## config.mk

```make
export PLATFORM = ihp-sg13g2
export DESIGN_NAME = control_pipeline
export DESIGN_NICKNAME = d
export VERILOG_FILES = /design/src/rtl/ctrl_pkg.sv /design/src/rtl/ctrl_decode.sv /design/src/rtl/control_pipeline.sv
export SDC_FILE = /design/constraint.sdc
export NUM_CORES = 1
export LEC_CHECK = 0
export ABC_AREA = 1
export BUFFER_PORTS_ARGS = -buffer_cell sg13g2_buf_1
export CAP_MARGIN = 30
export CORE_MARGIN = 30
export CORE_UTILIZATION = 30
export CTS_CLUSTER_DIAMETER = 120
export DETAILED_ROUTE_END_ITERATION = 8
export PLACE_DENSITY = 0.47
export SLEW_MARGIN = 10
export SYNTH_ARGS = -nofsm -noshare
export SYNTH_HDL_FRONTEND = slang
export SYNTH_HIERARCHICAL = 1
export SYNTH_SLANG_ARGS = --single-unit
```

## constraint.sdc

```tcl
create_clock -name clk -period 1.5 [get_ports clk]
set_input_delay 0.225 -clock clk [delete_from_list [all_inputs] [get_ports clk]]
set_output_delay 0.225 -clock clk [all_outputs]
set_load 0.02 [all_outputs]
```

## src/rtl/ctrl_pkg.sv

```systemverilog
// Shared types and encodings for the pipelined RV32I control path.
// Opcodes, immediate-format codes, the control bundle and the per-stage record.
package ctrl_pkg;

  typedef enum logic [6:0] {
    RType       = 7'b0110011,
    Load        = 7'b0000011,
    IType       = 7'b0010011,
    Store       = 7'b0100011,
    Branch      = 7'b1100011,
    JumpLink    = 7'b1101111,
    JumpLinkReg = 7'b1100111,
    LoadUpp     = 7'b0110111,
    AddUpp      = 7'b0010111
  } opcode_e;

  localparam logic [2:0] IMM_I = 3'b000;
  localparam logic [2:0] IMM_S = 3'b001;
  localparam logic [2:0] IMM_B = 3'b010;
  localparam logic [2:0] IMM_J = 3'b011;
  localparam logic [2:0] IMM_U = 3'b100;

  localparam logic [1:0] ALU_ADD    = 2'b00;
  localparam logic [1:0] ALU_BRANCH = 2'b01;
  localparam logic [1:0] ALU_FUNCT  = 2'b10;

  typedef struct packed {
    logic       branch;
    logic       jlink;
    logic       result_src;
    logic       mem_write;
    logic       alu_src;
    logic [2:0] imm_src;
    logic       reg_write;
    logic [1:0] alu_op;
    logic       pcsrc_reg;
    logic       store_pc;
  } ctrl_bundle_t;

  localparam ctrl_bundle_t CTRL_BUBBLE = '0;

  typedef struct packed {
    logic         valid;
    ctrl_bundle_t ctrl;
    logic         illegal;
  } stage_t;

  localparam stage_t STAGE_BUBBLE = '0;

endpackage

```

## src/rtl/ctrl_decode.sv

```systemverilog
// Pure combinational RV32I main decoder: opcode -> control bundle plus illegal flag.
// Unknown opcodes yield an all-zero bundle so they can never write state.
module ctrl_decode
  import ctrl_pkg::*;
(
  input  logic [6:0]   i_opcode,
  output ctrl_bundle_t o_ctrl,
  output logic         o_illegal
);

  always_comb begin
    // NOTE: every output gets a default before the case so no path can infer a latch.
    o_ctrl    = CTRL_BUBBLE;
    o_illegal = 1'b0;
    case (i_opcode)
      RType: begin
        o_ctrl.reg_write = 1'b1;
        o_ctrl.alu_op    = ALU_FUNCT;
      end
      Load: begin
        o_ctrl.result_src = 1'b1;
        o_ctrl.alu_src    = 1'b1;
        o_ctrl.imm_src    = IMM_I;
        o_ctrl.reg_write  = 1'b1;
        o_ctrl.alu_op     = ALU_ADD;
      end
      IType: begin
        o_ctrl.alu_src   = 1'b1;
        o_ctrl.imm_src   = IMM_I;
        o_ctrl.reg_write = 1'b1;
        o_ctrl.alu_op    = ALU_FUNCT;
      end
      Store: begin
        o_ctrl.mem_write = 1'b1;
        o_ctrl.alu_src   = 1'b1;
        o_ctrl.imm_src   = IMM_S;
        o_ctrl.alu_op    = ALU_ADD;
      end
      Branch: begin
        o_ctrl.branch  = 1'b1;
        o_ctrl.imm_src = IMM_B;
        o_ctrl.alu_op  = ALU_BRANCH;
      end
      JumpLink: begin
        o_ctrl.jlink     = 1'b1;
        o_ctrl.imm_src   = IMM_J;
        o_ctrl.reg_write = 1'b1;
        o_ctrl.store_pc  = 1'b1;
      end
      JumpLinkReg: begin
        o_ctrl.alu_src   = 1'b1;
        o_ctrl.imm_src   = IMM_I;
        o_ctrl.reg_write = 1'b1;
        o_ctrl.pcsrc_reg = 1'b1;
        o_ctrl.store_pc  = 1'b1;
      end
      LoadUpp, AddUpp: begin
        o_ctrl.alu_src   = 1'b1;
        o_ctrl.imm_src   = IMM_U;
        o_ctrl.reg_write = 1'b1;
      end
      default: o_illegal = 1'b1;
    endcase
  end

endmodule

```

## src/rtl/control_pipeline.sv

```systemverilog
// Pipelined control path: decode in ID, then carry the control bundle through
// ID/EX, MEM_STAGES EX/MEM registers and MEM/WB; counts retired instructions.
module control_pipeline
  import ctrl_pkg::*;
#(
  parameter int IMMSRC_W   = 3,
  parameter int ALUOP_W    = 2,
  parameter int MEM_STAGES = 1,
  parameter int CNT_W      = 32
) (
  input  logic                clk,
  input  logic                rst,
  input  logic [6:0]          opcode_i,
  input  logic                valid_i,
  input  logic                stall_i,
  input  logic                flush_i,
  output logic [IMMSRC_W-1:0] ImmSrc_o,
  output logic                ALUSrc_ex_o,
  output logic [ALUOP_W-1:0]  ALUOp_ex_o,
  output logic                Branch_ex_o,
  output logic                Jlink_ex_o,
  output logic                PCSrcReg_ex_o,
  output logic                MemWrite_mem_o,
  output logic                RegWrite_wb_o,
  output logic                ResultSrc_wb_o,
  output logic                StorePC_wb_o,
  output logic                illegal_ex_o,
  output logic [CNT_W-1:0]    instret_o
);

  ctrl_bundle_t     w_ctrl;
  logic             w_illegal;
  stage_t           w_id;
  stage_t           r_idex;
  stage_t           r_exmem [MEM_STAGES];
  stage_t           r_memwb;
  logic [CNT_W-1:0] r_instret;

  ctrl_decode u_decode (
    .i_opcode  (opcode_i),
    .o_ctrl    (w_ctrl),
    .o_illegal (w_illegal)
  );

  // Stall, flush or an empty IF/ID all collapse into one bubble; illegal ops carry only the flag.
  always_comb begin
    w_id = STAGE_BUBBLE;
    if (valid_i && !stall_i && !flush_i) begin
      w_id.valid   = !w_illegal;
      w_id.ctrl    = w_ctrl;
      w_id.illegal = w_illegal;
    end
  end

  // NOTE: pipeline registers are reset (not left X) so a mid-stream reset kills in-flight writes.
  always_ff @(posedge clk or posedge rst) begin
    if (rst) begin
      r_idex <= STAGE_BUBBLE;
    end else begin
      // NOTE: non-blocking assignments let every stage sample its predecessor's old value.
      r_idex <= w_id;
    end
  end

  for (genvar k = 0; k < MEM_STAGES; k++) begin : g_exmem
    stage_t w_src;
    if (k == 0) begin : g_first
      assign w_src = r_idex;
    end else begin : g_next
      assign w_src = r_exmem[k-1];
    end

    always_ff @(posedge clk or posedge rst) begin
      if (rst) r_exmem[k] <= STAGE_BUBBLE;
      else     r_exmem[k] <= w_src;
    end
  end

  always_ff @(posedge clk or posedge rst) begin
    if (rst) begin
      r_memwb   <= STAGE_BUBBLE;
      r_instret <= '0;
    end else begin
      r_memwb <= r_exmem[MEM_STAGES-1];
      if (r_memwb.valid) r_instret <= r_instret + CNT_W'(1);
    end
  end

  // WB consumes only a few fields; the remainder rides along for debug visibility.
  logic w_unused_wb;
  assign w_unused_wb = ^r_memwb;

  assign ImmSrc_o       = IMMSRC_W'(w_ctrl.imm_src);
  assign ALUSrc_ex_o    = r_idex.ctrl.alu_src;
  assign ALUOp_ex_o     = ALUOP_W'(r_idex.ctrl.alu_op);
  assign Branch_ex_o    = r_idex.ctrl.branch;
  assign Jlink_ex_o     = r_idex.ctrl.jlink;
  assign PCSrcReg_ex_o  = r_idex.ctrl.pcsrc_reg;
  assign illegal_ex_o   = r_idex.illegal;
  assign MemWrite_mem_o = r_exmem[MEM_STAGES-1].ctrl.mem_write;
  assign RegWrite_wb_o  = r_memwb.ctrl.reg_write;
  assign ResultSrc_wb_o = r_memwb.ctrl.result_src;
  assign StorePC_wb_o   = r_memwb.ctrl.store_pc;
  assign instret_o      = r_instret;

endmodule
```

# --- Yosys cells after proc, flatten, opt, wreduce, memory -nomap -nowiden ---
# Cells that the tools add are included.
op_classes:
  n_addsub: 1
  eq_ne: 9
  reduce_logical: 10
  n_mux: 12
op_table:
  columns: ["cell", "count"]
  rows:
  - ["32-bit by 1-bit adder with 32-bit output (second input constant)", 1]
  - ["7-bit by 6-bit equality test with 1-bit output (second input constant)", 3]
  - ["7-bit equality test (second input constant)", 3]
  - ["15-bit two-way mux", 1]
  - ["7-bit by 5-bit equality test with 1-bit output (second input constant)", 2]
  - ["3-bit one-hot mux with 4 select lines", 1]
  - ["1-bit two-way mux", 9]
  - ["9-bit OR reduction", 1]
  - ["7-bit by 2-bit equality test with 1-bit output (second input constant)", 1]
  - ["7-bit OR reduction", 1]
  - ["2-bit OR reduction", 3]
  - ["6-bit OR reduction", 1]
  - ["2-bit one-hot mux with 2 select lines", 1]
  - ["1-bit logical AND", 2]
  - ["1-bit logical NOT", 2]
word_totals:
  out_inout_bits: 46
  ff_bits: 53

# --- Logic depth before layout (Yosys ltp) ---
# Gate-level depths: netlist of the first run.
logic_depth:
  ltp_word: 4
  depth_mapped: 9
  mapped_depth_nobuf: 9

# --- Modules after synthesis ---
# Netlist of the first run, hierarchy kept.
by_module_without_submodules:
  columns: ["mod", "area_each_um2", "cells_per_inst", "instances"]
  rows:
  - ["control_pipeline", 3897.3, 185, 1]
  - ["ctrl_decode", 317.5, 39, 1]

# --- Least setup slack after synthesis of the first run ---
# Ideal clock, no wire load.
synth_path:
  path_kind: "register to register"
  from: "reg r_instret[0], in the netlist instret_o[0]"
  to: "reg r_instret[18], in the netlist instret_o[18]"
  stages_incl_launch_ff: 7
  setup_slack_ns: 0.414
  arrival_time_ns: 0.962
  n_path_buf: 0
  period_less_slack_ns: 1.086
  path_cell_list: "dfrbpq_1 > nand3_1 > nor3_2 > nand2_2 > nor3_2 > nand4_1 > xnor2_1"
synth_via:
  elab_chain_len: 1
synth_rtl:
  columns: ["element", "line_no", "text"]
  rows:
  - ["start, declared", "control_pipeline.sv:37", "logic [CNT_W-1:0] r_instret;"]
  - ["start signal, assigned", "control_pipeline.sv:85", "if (r_memwb.valid) r_instret <= r_instret + CNT_W'(1);"]
  - ["32-bit by 1-bit adder with 32-bit output", "control_pipeline.sv:85", null]
# Every way passes these cells.
# A chain may end at the register's enable or synchronous reset.

# --- Final worst setup path of the first run ---
layout_path:
  from: "reg r_instret[8], in the netlist instret_o[8]"
  to: "reg r_instret[31], in the netlist instret_o[31]"
# The elaborated chain is that of the path after synthesis.

==> key figures, run 1 <==
Power and ir drop
  • Logic gate share of total power: 3.1%
  • Pint: 2.18 mW
  • Clock share of power: 20.6%
  • Leakage: 576 nW
  • Switching share of power: 14.1%
  • Pwr Density: 524 nW/µm²
  • Flop pwr share: 76.4%
  • VDD IR max: between 0.003 and 0.004 V
  • P_sw: 358 µW

Setup path
  • Startpoint type of the worst setup path: register
  • Worst path most repeated cell: nand2_1
  • Worst path arrival time: 1310 ps
  • CP Max Fanout: 5
  • Required time worst endpoint: 1620 ps
  • R2r startpoint: instret_o[8]
  • R2R Setup Slk: around 310 ps
  • RR Endpoint: instret_o[31]
  • CP Launch Point: instret_o[8]
  • Worst R2R Path Depth: 8
  • Crit path capture type: register
  • Crit Path Category: register to register
  • Highest-delay cell along the critical path: dfrbpq_1
  • Worst stage delay on the critical path: 250 ps
  • Critical-path cell list: nand2_1, nor2_2, nand2_2, nor2b_2, nand4_1, nor3_2, nand3_1, nand2_1

Clock tree
  • CTS H-tree depth: 3
  • CTS tree: built
  • Num CTS Buffers: 9
  • CTS Root Cell: buf_4
  • Post-CTS Setup Inserts: 0
  • Hold Buf Count CTS: 0
  • Longest Clk Path Bufs: 2
  • Clock Latency Late Sink: 240 ps
  • Clock transition at path regs: 50 ps
  • CTS Sinks: 53
  • PostCTS Resize Cnt: 0

Global route
  • Initial antenna violation count: 0
  • Largest net degree at the start of global routing: 9
  • First-pass GRT wire length: 11500 µm
  • Vias in the first global route: 1661
  • Total gr overflow: 0
  • Total Routing Usage GR: 3.36%

Floorplan
  • I/O pin total: 58
  • Row count: 31
  • DIE WIDTH: between 150 and 200 µm
  • Core outline area: 13800 µm²
  • Tap cells: 0
  • Chip Height: 179 µm
  • Die ar.: 31900 µm²
  • Initial Util: 30.5%

Drt
  • Metal2 WL: 3940 µm
  • Drt pass-1 iters: 4
  • Routed WL: 7420 µm
  • Metal3 wire length: 3450 µm
  • Via/cell ratio: 5.17
  • DRT antenna net count: 0
  • DRC: 0
  • Avg WL per Cell: 24.7 µm
  • Max layer used: Metal4
  • Initial DRC Count: 69
  • Metal4 wire length: 33 µm
  • Via count: 1551

Timing
  • Final Hold Fails: 0
  • RSZ-0062 raised after global routing: false
  • Final min period: about 1200 ps
  • Tcrit/Tclk final: approximately 80%
  • Max-fanout violation count: 0
  • Layout Skew: 4.34 ps
  • Slew Limit Fails: 0
  • Max_slew headroom: 89.0%
  • Endpoints failing setup: 0
  • Worst-margin pin slew: ~270 ps
  • F_max: 842 MHz
  • Setup TNS: 0 ps

Finish
  • Fraction of layout cells with a size suffix above 1: approximately 16%
  • Antenna cells: 0
  • Cell area after layout: between 4000 and 5000 µm²
  • Layout Cells excl Fill: 300
  • Area Growth Syn to Fin: 15.0%
  • Layout Utilization: about a third
  • Nets: 311

Logic synthesis
  • Post-synthesis cell area: 4210 µm²
  • Synthesis-stage register bit count: 53
  • Commonest cells in the netlist: 53 x dfrbpq_1, 24 x inv_1, 24 x nand2_1
  • Area leader, netlist: dfrbpq_1
  • Synth top area share: 61.6%
  • Post-synthesis cell count: 224
  • Sequential share of the synthesized area: between 60% and 70%
  • Count leader, synth: dfrbpq_1
  • Synth unique cells: 22
  • Syn Nets: 236
  • Ys flop type: dfrbpq_1
  • Syn Area/Cell: 18.8 µm²
  • Ys Warns: 4
  • Synth area leaders: dfrbpq_1 62%, nand2_1 4.1%, nand2_2 4.1%

Min path
  • Min-delay src: g_exmem[0].w_src[14]
  • Hold Path Stages: 0
  • WHS Endpoint: r_exmem[14]
  • Worst min path class: register to register

Placed design
  • Placed insts: 288
  • Gpl congestion: 0.515
  • Placed Instance Area: 4700 µm²
  • Post-DP HPWL: 6140 µm
  • Number of port buffers: 57

Run status
  • Status: finished, final reports clean

Flow run
  • Max_cap viols: 0
layout by cell type, fill, tap and decap left out, types with 3 or more instances in the layout:
cell type and instances:
a21oi_1 6, buf_1 65, buf_4 9, dfrbpq_1 53, inv_1 27, inv_4 3, nand2_1 24, nand2_2 16
nand3_1 12, nor2_1 15, nor2_2 7, nor2b_1 18, nor3_1 3, nor3_2 6, xnor2_1 12, xor2_1 10
worst max-delay path, delay by kind of cell, from the launching register on:
kind             cells  cell delay [ps]
flip-flops           1              250
AND/OR/NAND/NOR      8              830
layer usage:
metal / vias up / GRT usage, %
Metal1: 883 / -
Metal2: 658 / 8.25
Metal3: 10 / 5.49
Metal4: 0 / 0
Metal5: - / 0
area by class of cell:
type | instances | area (µm²)
timing repair buffer | 68 | 513
clock buffer | 9 | 131
clock inverter | 3 | 16.3
multi-input combinational | 139 | 1420
sequential | 53 | 2600
fill | 908 | 8990
inverter | 28 | 171
per-stage QoR:
| step | worst slack, ps | total power [mW] | hold slack [ps] |
|---|---|---|---|
| global route | 123 | 2.63 | 194 |
| CTS | 288 | 2.57 | 193 |
| global placement | 309 | 2.05 | 184 |
| finish | 312 | 2.54 | 192 |
| floorplan | 139 | 2.01 | 184 |
| detailed placement | 312 | 2.05 | 184 |
state kept, by name (all words and copies together) (netlist names), 2 cells and up:
| register | count |
|---|---|
| ALUOp_ex_o | 2 |
| g_exmem.w_src | 5 |
| instret_o | 32 |
| r_exmem | 4 |
worst max-delay path by stage:
stage                          to  slack (ps)
floorplan           ALUOp_ex_o[0]         140
global placement    instret_o[30]         310
detailed placement  instret_o[31]         310
CTS                 instret_o[31]         290
global route        instret_o[31]         120
finish              instret_o[31]         310
power by group through the flow:
stage                     Clock (mW)  Combinational, mW  Sequential [mW]
final                          0.522             0.0778             1.94
after global routing           0.607             0.0885             1.94
after CTS                      0.553             0.0810             1.94
after detailed placement           0             0.0810             1.97
after global placement             0             0.0824             1.96
after floorplan                    0             0.0345             1.97
cell families (layout without fill, tap and decap cells):
logic type,count (synthesis),in the layout,synth area share [%]
AO/OA/AOI/OAI,8,8,1.72
XOR/XNOR,22,22,7.58
buffers and inverters,32,108,4.74
flip-flops,53,53,61.6
AND/OR/NAND/NOR,109,109,24.4
Power figures use the tool's default switching activity.
==> inputs of run 2 (changes only) <==
Settings changed: ABC_AREA 1 to 0, PLACE_DENSITY 0.47 to 0.49.
Clock period 1.5 ns to 1.05 ns, I/O delays scaled along.
==> run 2 against run 1 <==
Effect of this change: sequential power increased by 42%; non-clock buffer count increased by 57; synthesized cell count decreased by 9.8%; critical endpoint is now instret_o[29].
==> key figures, run 2 <==
Run status
  • Status: finished, final reports clean (unchanged)

Drt
  • Metal2 WL: 4530 µm (was 3940 µm)
  • DRT antenna net count: 0 (unchanged)
  • Initial DRC Count: 58 (was 69)
  • DRC: 0 (unchanged)
  • Drt pass-1 iters: 4 (unchanged)
  • Via/cell ratio: 5.21 (was 5.17)
  • Metal4 wire length: 33 µm (unchanged)
  • Via count: 1735 (was 1551)
  • Routed WL: 8200 µm (was 7420 µm)
  • Avg WL per Cell: 24.6 µm (was 24.7 µm)
  • Metal3 wire length: 3640 µm (was 3450 µm)

Global route
  • Vias in the first global route: 1820 (was 1661)
  • First-pass GRT wire length: 12400 µm (was 11500 µm)
  • Largest net degree at the start of global routing: 9 (unchanged)
  • Total gr overflow: 0 (unchanged)
  • Total Routing Usage GR: 3.57% (was 3.36%)
  • Initial antenna violation count: 0 (unchanged)

Floorplan
  • Die ar.: 31900 µm² (about the same)
  • Initial Util: 30.5% (about the same)
  • DIE WIDTH: 179 µm (about the same)
  • I/O pin total: 58 (unchanged)
  • Chip Height: 179 µm (about the same)
  • Row count: 31 (unchanged)
  • Core outline area: 13800 µm² (unchanged)
  • Tap cells: 0 (unchanged)

Finish
  • Area Growth Syn to Fin: 27.5% (was 15.0%)
  • Layout Cells excl Fill: 333 (was 300)
  • Most frequent cells in the layout: 117 x buf_1, 48 x dfrbpq_1, 24 x xnor2_1, 15 x and2_1, 13 x nand4_1 (was 65 x buf_1, 53 x dfrbpq_1, 27 x inv_1, 24 x nand2_1, 18 x nor2b_1)
  • Fraction of layout cells with a size suffix above 1: 13.2% (was 16.0%)
  • Layout Utilization: 38.9% (was 35.0%)
  • Nets: 340 (was 311)
  • Commonest non-fill, non-tap cell in the layout: buf_1 (unchanged)
  • Max reg flops: 32 (unchanged)
  • Cell area after layout: 5390 µm² (was 4850 µm²)
  • Area taken by multi-input logic gates: 1560 µm² (was 1420 µm²)
  • Antenna cells: 0 (unchanged)
  • Seq. cell area: 2610 µm² (was 2600 µm²)
  • Fill count: 914 (was 908)

Clock tree
  • CTS H-tree depth: 3 (unchanged)
  • CTS Root Cell: buf_4 (unchanged)
  • Longest Clk Path Bufs: 2 (unchanged)
  • Hold Buf Count CTS: 0 (unchanged)
  • CTS tree: built (unchanged)
  • Clock transition at path regs: 50 ps (about the same)
  • Clock Latency Late Sink: 240 ps (about the same)
  • Num CTS Buffers: 9 (unchanged)
  • CTS Sinks: 53 (unchanged)

Logic synthesis
  • Synth top area share: 61.5% (was 61.6%)
  • Synthesis-stage register bit count: 53 (unchanged)
  • Post-synthesis cell count: 202 (was 224)
  • Syn Nets: 214 (was 236)
  • Sequential share of the synthesized area: 61.5% (was 61.6%)
  • Post-synthesis cell area: 4220 µm² (was 4210 µm²)
  • Ys Warns: 4 (unchanged)
  • Area leader, netlist: dfrbpq_1 (unchanged)
  • Synth unique cells: 31 (was 22)
  • Syn Area/Cell: 20.9 µm² (was 18.8 µm²)
  • Count leader, synth: dfrbpq_1 (unchanged)
  • Synth area leaders: dfrbpq_1 61%, xnor2_1 8.2%, and2_1 3.4% (was dfrbpq_1 62%, nand2_1 4.1%, nand2_2 4.1%)
  • Ys flop type: dfrbpq_1 (unchanged)
  • Commonest cells in the netlist: 53 x dfrbpq_1, 24 x xnor2_1, 16 x and2_1 (was 53 x dfrbpq_1, 24 x inv_1, 24 x nand2_1)

Timing
  • Final min period: 1050 ps (was 1190 ps)
  • Slew Limit Fails: 0 (unchanged)
  • Final Hold Fails: 0 (unchanged)
  • Max_slew headroom: 87.8% (was 89.0%)
  • Worst-margin pin slew: 307 ps (was 275 ps)
  • Final worst setup slack: 4.04 ps (was 312 ps)
  • Setup TNS: 0 ps (unchanged)
  • Hold slack: 157 ps (was 192 ps)
  • RSZ-0062 raised after global routing: true (was false)
  • Layout Skew: 5.62 ps (was 4.34 ps)
  • F_max: 956 MHz (was 842 MHz)
  • Max-fanout violation count: 0 (unchanged)
  • Tcrit/Tclk final: 99.6% (was 79.2%)
  • Endpoints failing setup: 0 (unchanged)

Flow run
  • Max_cap viols: 0 (unchanged)

Power and ir drop
  • Leakage: 544 nW (was 576 nW)
  • Pwr Density: 686 nW/µm² (was 524 nW/µm²)
  • VDD IR max: 0.00702 V (was 0.00355 V)
  • Post-layout total power: 3.70 mW (was 2.54 mW)

Setup path
  • CP Max Fanout: 7 (was 5)
  • CP Launch Point: instret_o[1] (was instret_o[8])
  • Required time worst endpoint: 1170 ps (was 1620 ps)
  • Startpoint type of the worst setup path: register (unchanged)
  • Worst path arrival time: 1160 ps (was 1310 ps)
  • R2r startpoint: instret_o[1] (was instret_o[8])
  • Worst R2R Path Depth: 6 (was 8)
  • R2R Setup Slk: 4 ps (was 310 ps)
  • Crit Path Category: register to register (unchanged)
  • RR Endpoint: instret_o[29] (was instret_o[31])
  • Crit path capture type: register (unchanged)

Min path
  • WHS Endpoint: PCSrcReg_ex_o (was r_exmem[14])
  • Hold Path Stages: 3 (was 0)
  • Worst min path class: input port to register (was register to register)
  • Min-delay src: opcode_i[3] (was g_exmem[0].w_src[14])

Placed design
  • Placed Instance Area: 5030 µm² (was 4700 µm²)
  • DP Worst Slack: -20.2 ps (was 312 ps)
  • Post-DP HPWL: 6660 µm (was 6140 µm)
  • Gpl congestion: 0.504 (was 0.515)
  • Number of port buffers: 57 (unchanged)
  • Placed insts: 304 (was 288)
run 2: cell count changes after synthesis, moves of 5 or more:
cell	change
nor4_1	+6
nand4_1	+11
nand2_2	-15
nand2_1	-12
and2_1	+15
xnor2_1	+12
nor2_1	-10
nor2_2	-7
nor2b_1	-13
inv_1	-18
and4_1	+5
run 2: layer usage:
metal,vias up,part of all wire (%),track usage (%)
Metal1,994,-,-
Metal2,732,55,9.07
Metal3,9,44,5.59
Metal4,0,0.40,0
Metal5,-,0,0
run 2: worst max path at each step:
stage | end | slack (ps) | cells past startpoint
after floorplan | instret_o[28] | -100 | 5
after global placement | instret_o[31] | -7 | 5
after detailed placement | instret_o[31] | -20 | 5
after CTS | instret_o[28] | -30 | 5
after global routing | instret_o[24] | -60 | 7
final | instret_o[29] | 4 | 6
run 2: cell type report:
| cell class | instances | share of cell area, % |
|---|---|---|
| clock buffer | 13 | 2.96 |
| clock inverter | 3 | 0.303 |
| inverter | 6 | 0.640 |
| multi-input combinational | 133 | 28.9 |
| sequential | 53 | 48.4 |
| timing repair buffer | 125 | 18.8 |
run 2: kinds of logic after synthesis:
kind of cell	after synthesis	share of synthesized area, %
xor+xnor	33	11.3
flops	53	61.5
buf+inv	16	3.26
mux	1	0.430
simple gates	94	22.3
compound gates	5	1.20
run 2: what timing repair did:
| action | CTS | global route |
|---|---|---|
| resized for setup | 3 | 13 |
| pin swaps | 0 | 15 |
| endpoints found under the setup margin | 7 | 21 |
| cloned | 0 | 0 |
| setup buffers | 0 | 13 |
run 2: worst max-delay path, stage by stage (launching register included):
cell	delay [ps]
dfrbpq_2	190
nand4_1	110
buf_4	110
or2_2	190
buf_2	100
nor4_2	90
xor2_1	120
run 2: power by group:
group	internal, mW	total, mW	switching, mW
registers	2.75	2.75	0.00526
clock network	0.367	0.802	0.434
logic	0.0546	0.144	0.0892
total	3.17	3.70	0.529
==> inputs of run 3 (changes only) <==
Settings changed: ABC_AREA 0 to 1, CAP_MARGIN 30 to 20, RECOVER_POWER set to 100.
==> run 3 against run 2 <==
Effect of this change: the run now ends with setup timing unresolved; utilization is 0.92 points lower; final area is 2.4% lower; wire length is 3.6% lower; count of clock-buffer cells in the layout stayed put; clock power is 0.6% higher; critical path depth is 2 higher; largest cell class unchanged.
==> key figures, run 3 (synthesized netlist as in run 1, its figures left out) <==
Timing
  • F_max: 940 MHz (was 956 MHz)
  • Final min period: 1060 ps (was 1050 ps)
  • Setup TNS: -36.4 ps (was 0 ps)
  • Worst-margin pin slew: 238 ps (was 307 ps)
  • Slew Limit Fails: 0 (unchanged)
  • Endpoints failing setup: 4 (was 0)
  • Max-fanout violation count: 0 (unchanged)
  • Tcrit/Tclk final: 101% (was 99.6%)
  • Final Hold Fails: 0 (unchanged)
  • Layout Skew: 7.33 ps (was 5.62 ps)
  • Max_slew headroom: 90.5% (was 87.8%)
  • RSZ-0062 raised after global routing: true (unchanged)
  • Final worst setup slack: -14.3 ps (was 4.04 ps)

Placed design
  • DP Worst Slack: -48.5 ps (was -20.2 ps)
  • Placed insts: 326 (was 304)
  • Number of port buffers: 57 (unchanged)
  • Placed Instance Area: 5030 µm² (about the same)
  • Post-DP HPWL: 6430 µm (was 6660 µm)
  • Gpl congestion: 0.519 (was 0.504)

Setup path
  • Worst path arrival time: 1170 ps (was 1160 ps)
  • CP Max Fanout: 4 (was 7)
  • Required time worst endpoint: 1160 ps (was 1170 ps)
  • Crit Path Category: register to register (unchanged)
  • Startpoint type of the worst setup path: register (unchanged)
  • Crit path capture type: register (unchanged)

Finish
  • Fill count: 886 (was 914)
  • Area taken by multi-input logic gates: 1410 µm² (was 1560 µm²)
  • Commonest non-fill, non-tap cell in the layout: buf_1 (unchanged)
  • Max reg flops: 32 (unchanged)
  • Area Growth Syn to Fin: 24.8% (was 27.5%)
  • Cell area after layout: 5260 µm² (was 5390 µm²)
  • Most frequent cells in the layout: 117 x buf_1, 34 x dfrbpq_1, 26 x inv_1, 24 x nand2_1, 19 x dfrbpq_2 (was 117 x buf_1, 48 x dfrbpq_1, 24 x xnor2_1, 15 x and2_1, 13 x nand4_1)
  • Nets: 360 (was 340)
  • Fraction of layout cells with a size suffix above 1: 19.3% (was 13.2%)
  • Antenna cells: 0 (unchanged)
  • Layout Cells excl Fill: 353 (was 333)
  • Seq. cell area: 2630 µm² (was 2610 µm²)

Clock tree
  • CTS tree: built (unchanged)
  • CTS Sinks: 53 (unchanged)
  • Longest Clk Path Bufs: 2 (unchanged)
  • Clock Latency Late Sink: 240 ps (about the same)
  • Hold Buf Count CTS: 0 (unchanged)
  • CTS Root Cell: buf_4 (unchanged)
  • Num CTS Buffers: 9 (unchanged)
  • CTS H-tree depth: 3 (unchanged)
  • Clock transition at path regs: 50 ps (about the same)

Flow run
  • Max_cap viols: 0 (unchanged)

Floorplan
  • Core outline area: 13800 µm² (unchanged)
  • Chip Height: 179 µm (about the same)
  • Tap cells: 0 (unchanged)
  • I/O pin total: 58 (unchanged)
  • DIE WIDTH: 179 µm (about the same)
  • Initial Util: 30.5% (about the same)
  • Row count: 31 (unchanged)
  • Die ar.: 31900 µm² (about the same)

Drt
  • DRT antenna net count: 0 (unchanged)
  • Via count: 1695 (was 1735)
  • Drt pass-1 iters: 4 (unchanged)
  • Routed WL: 7910 µm (was 8200 µm)
  • DRC: 0 (unchanged)
  • Via/cell ratio: 4.80 (was 5.21)
  • Avg WL per Cell: 22.4 µm (was 24.6 µm)
  • Initial DRC Count: 40 (was 58)

Global route
  • Vias in the first global route: 1788 (was 1820)
  • Total gr overflow: 0 (unchanged)
  • Total Routing Usage GR: 3.47% (was 3.57%)
  • Initial antenna violation count: 0 (unchanged)
  • First-pass GRT wire length: 11900 µm (was 12400 µm)
  • Largest net degree at the start of global routing: 9 (unchanged)

Power and ir drop
  • Post-layout total power: 3.70 mW (about the same)
  • VDD IR max: 0.0149 V (was 0.00702 V)
  • P_sw: 534 µW (was 529 µW)
  • Flop pwr share: 74.7% (was 74.4%)
  • Clock share of power: 21.8% (was 21.7%)
  • Pint: 3.17 mW (about the same)
  • Switching share of power: 14.4% (was 14.3%)
  • Pwr Density: 704 nW/µm² (was 686 nW/µm²)
  • Leakage: 556 nW (was 544 nW)
  • Logic gate share of total power: 3.5% (was 3.9%)

Min path
  • Worst min path class: input port to register (unchanged)

Run status
  • Status: complete, but fails checks (was finished, final reports clean)
  • Violated checks: setup timing
run 3: per-stage QoR:
step	utilization, %	hold slack, ps
4_1_cts	37.8	133
3_3_place_gp	36.3	184
6_report	38.0	147
2_1_floorplan	-	184
3_5_place_dp	36.3	184
5_1_grt	38.0	135
run 3: power groups by stage:
stage / clock network (mW) / logic (mW) / registers (mW)
6_report: 0.807 / 0.129 / 2.77
2_1_floorplan: 0 / 0.0496 / 2.82
5_1_grt: 0.941 / 0.145 / 2.76
3_3_place_gp: 0 / 0.130 / 2.81
4_1_cts: 0.858 / 0.132 / 2.77
3_5_place_dp: 0 / 0.132 / 2.81
run 3: final timing paths:
check                        startpoint              endpoint  slack (ps)  cells past startpoint
min in group asynchronous           rst         instret_o[14]         290                      2
max in group asynchronous           rst   g_exmem[0].w_src[1]         260                      4
min reg2reg                 r_exmem[14]           r_memwb[14]         190                      0
min                             valid_i  g_exmem[0].w_src[11]         150                      3
max reg2reg                instret_o[2]         instret_o[30]         -10                      8
max                        instret_o[2]         instret_o[30]         -10                      8
run 3: layer usage:
metal	global-route usage, %	routed length, µm	up-vias
Metal1	-	-	988
Metal2	8.49	4320	705
Metal3	5.67	3580	2
Metal4	0	7	0
Metal5	0	0	-
run 3: final cells by class:
class / instances / area share (%)
timing repair buffer: 117 / 16.5
multi-input combinational: 139 / 26.9
clock buffer: 13 / 3.04
sequential: 53 / 50.0
inverter: 28 / 3.28
clock inverter: 3 / 0.310
run 3: timing repair:
item,in CTS,in global routing
resized for setup,1,6
setup endpoints to repair,7,20
pin swaps,9,8
setup buffers,3,8
run 3: worst max-delay path: stages, from the launching register on:
cell,delay (ps)
dfrbpq_2,200
nand2_2,50
nor2_2,70
nand2_2,60
nor2b_2,60
nand4_1,140
buf_4,120
nor3_2,110
xor2_1,130
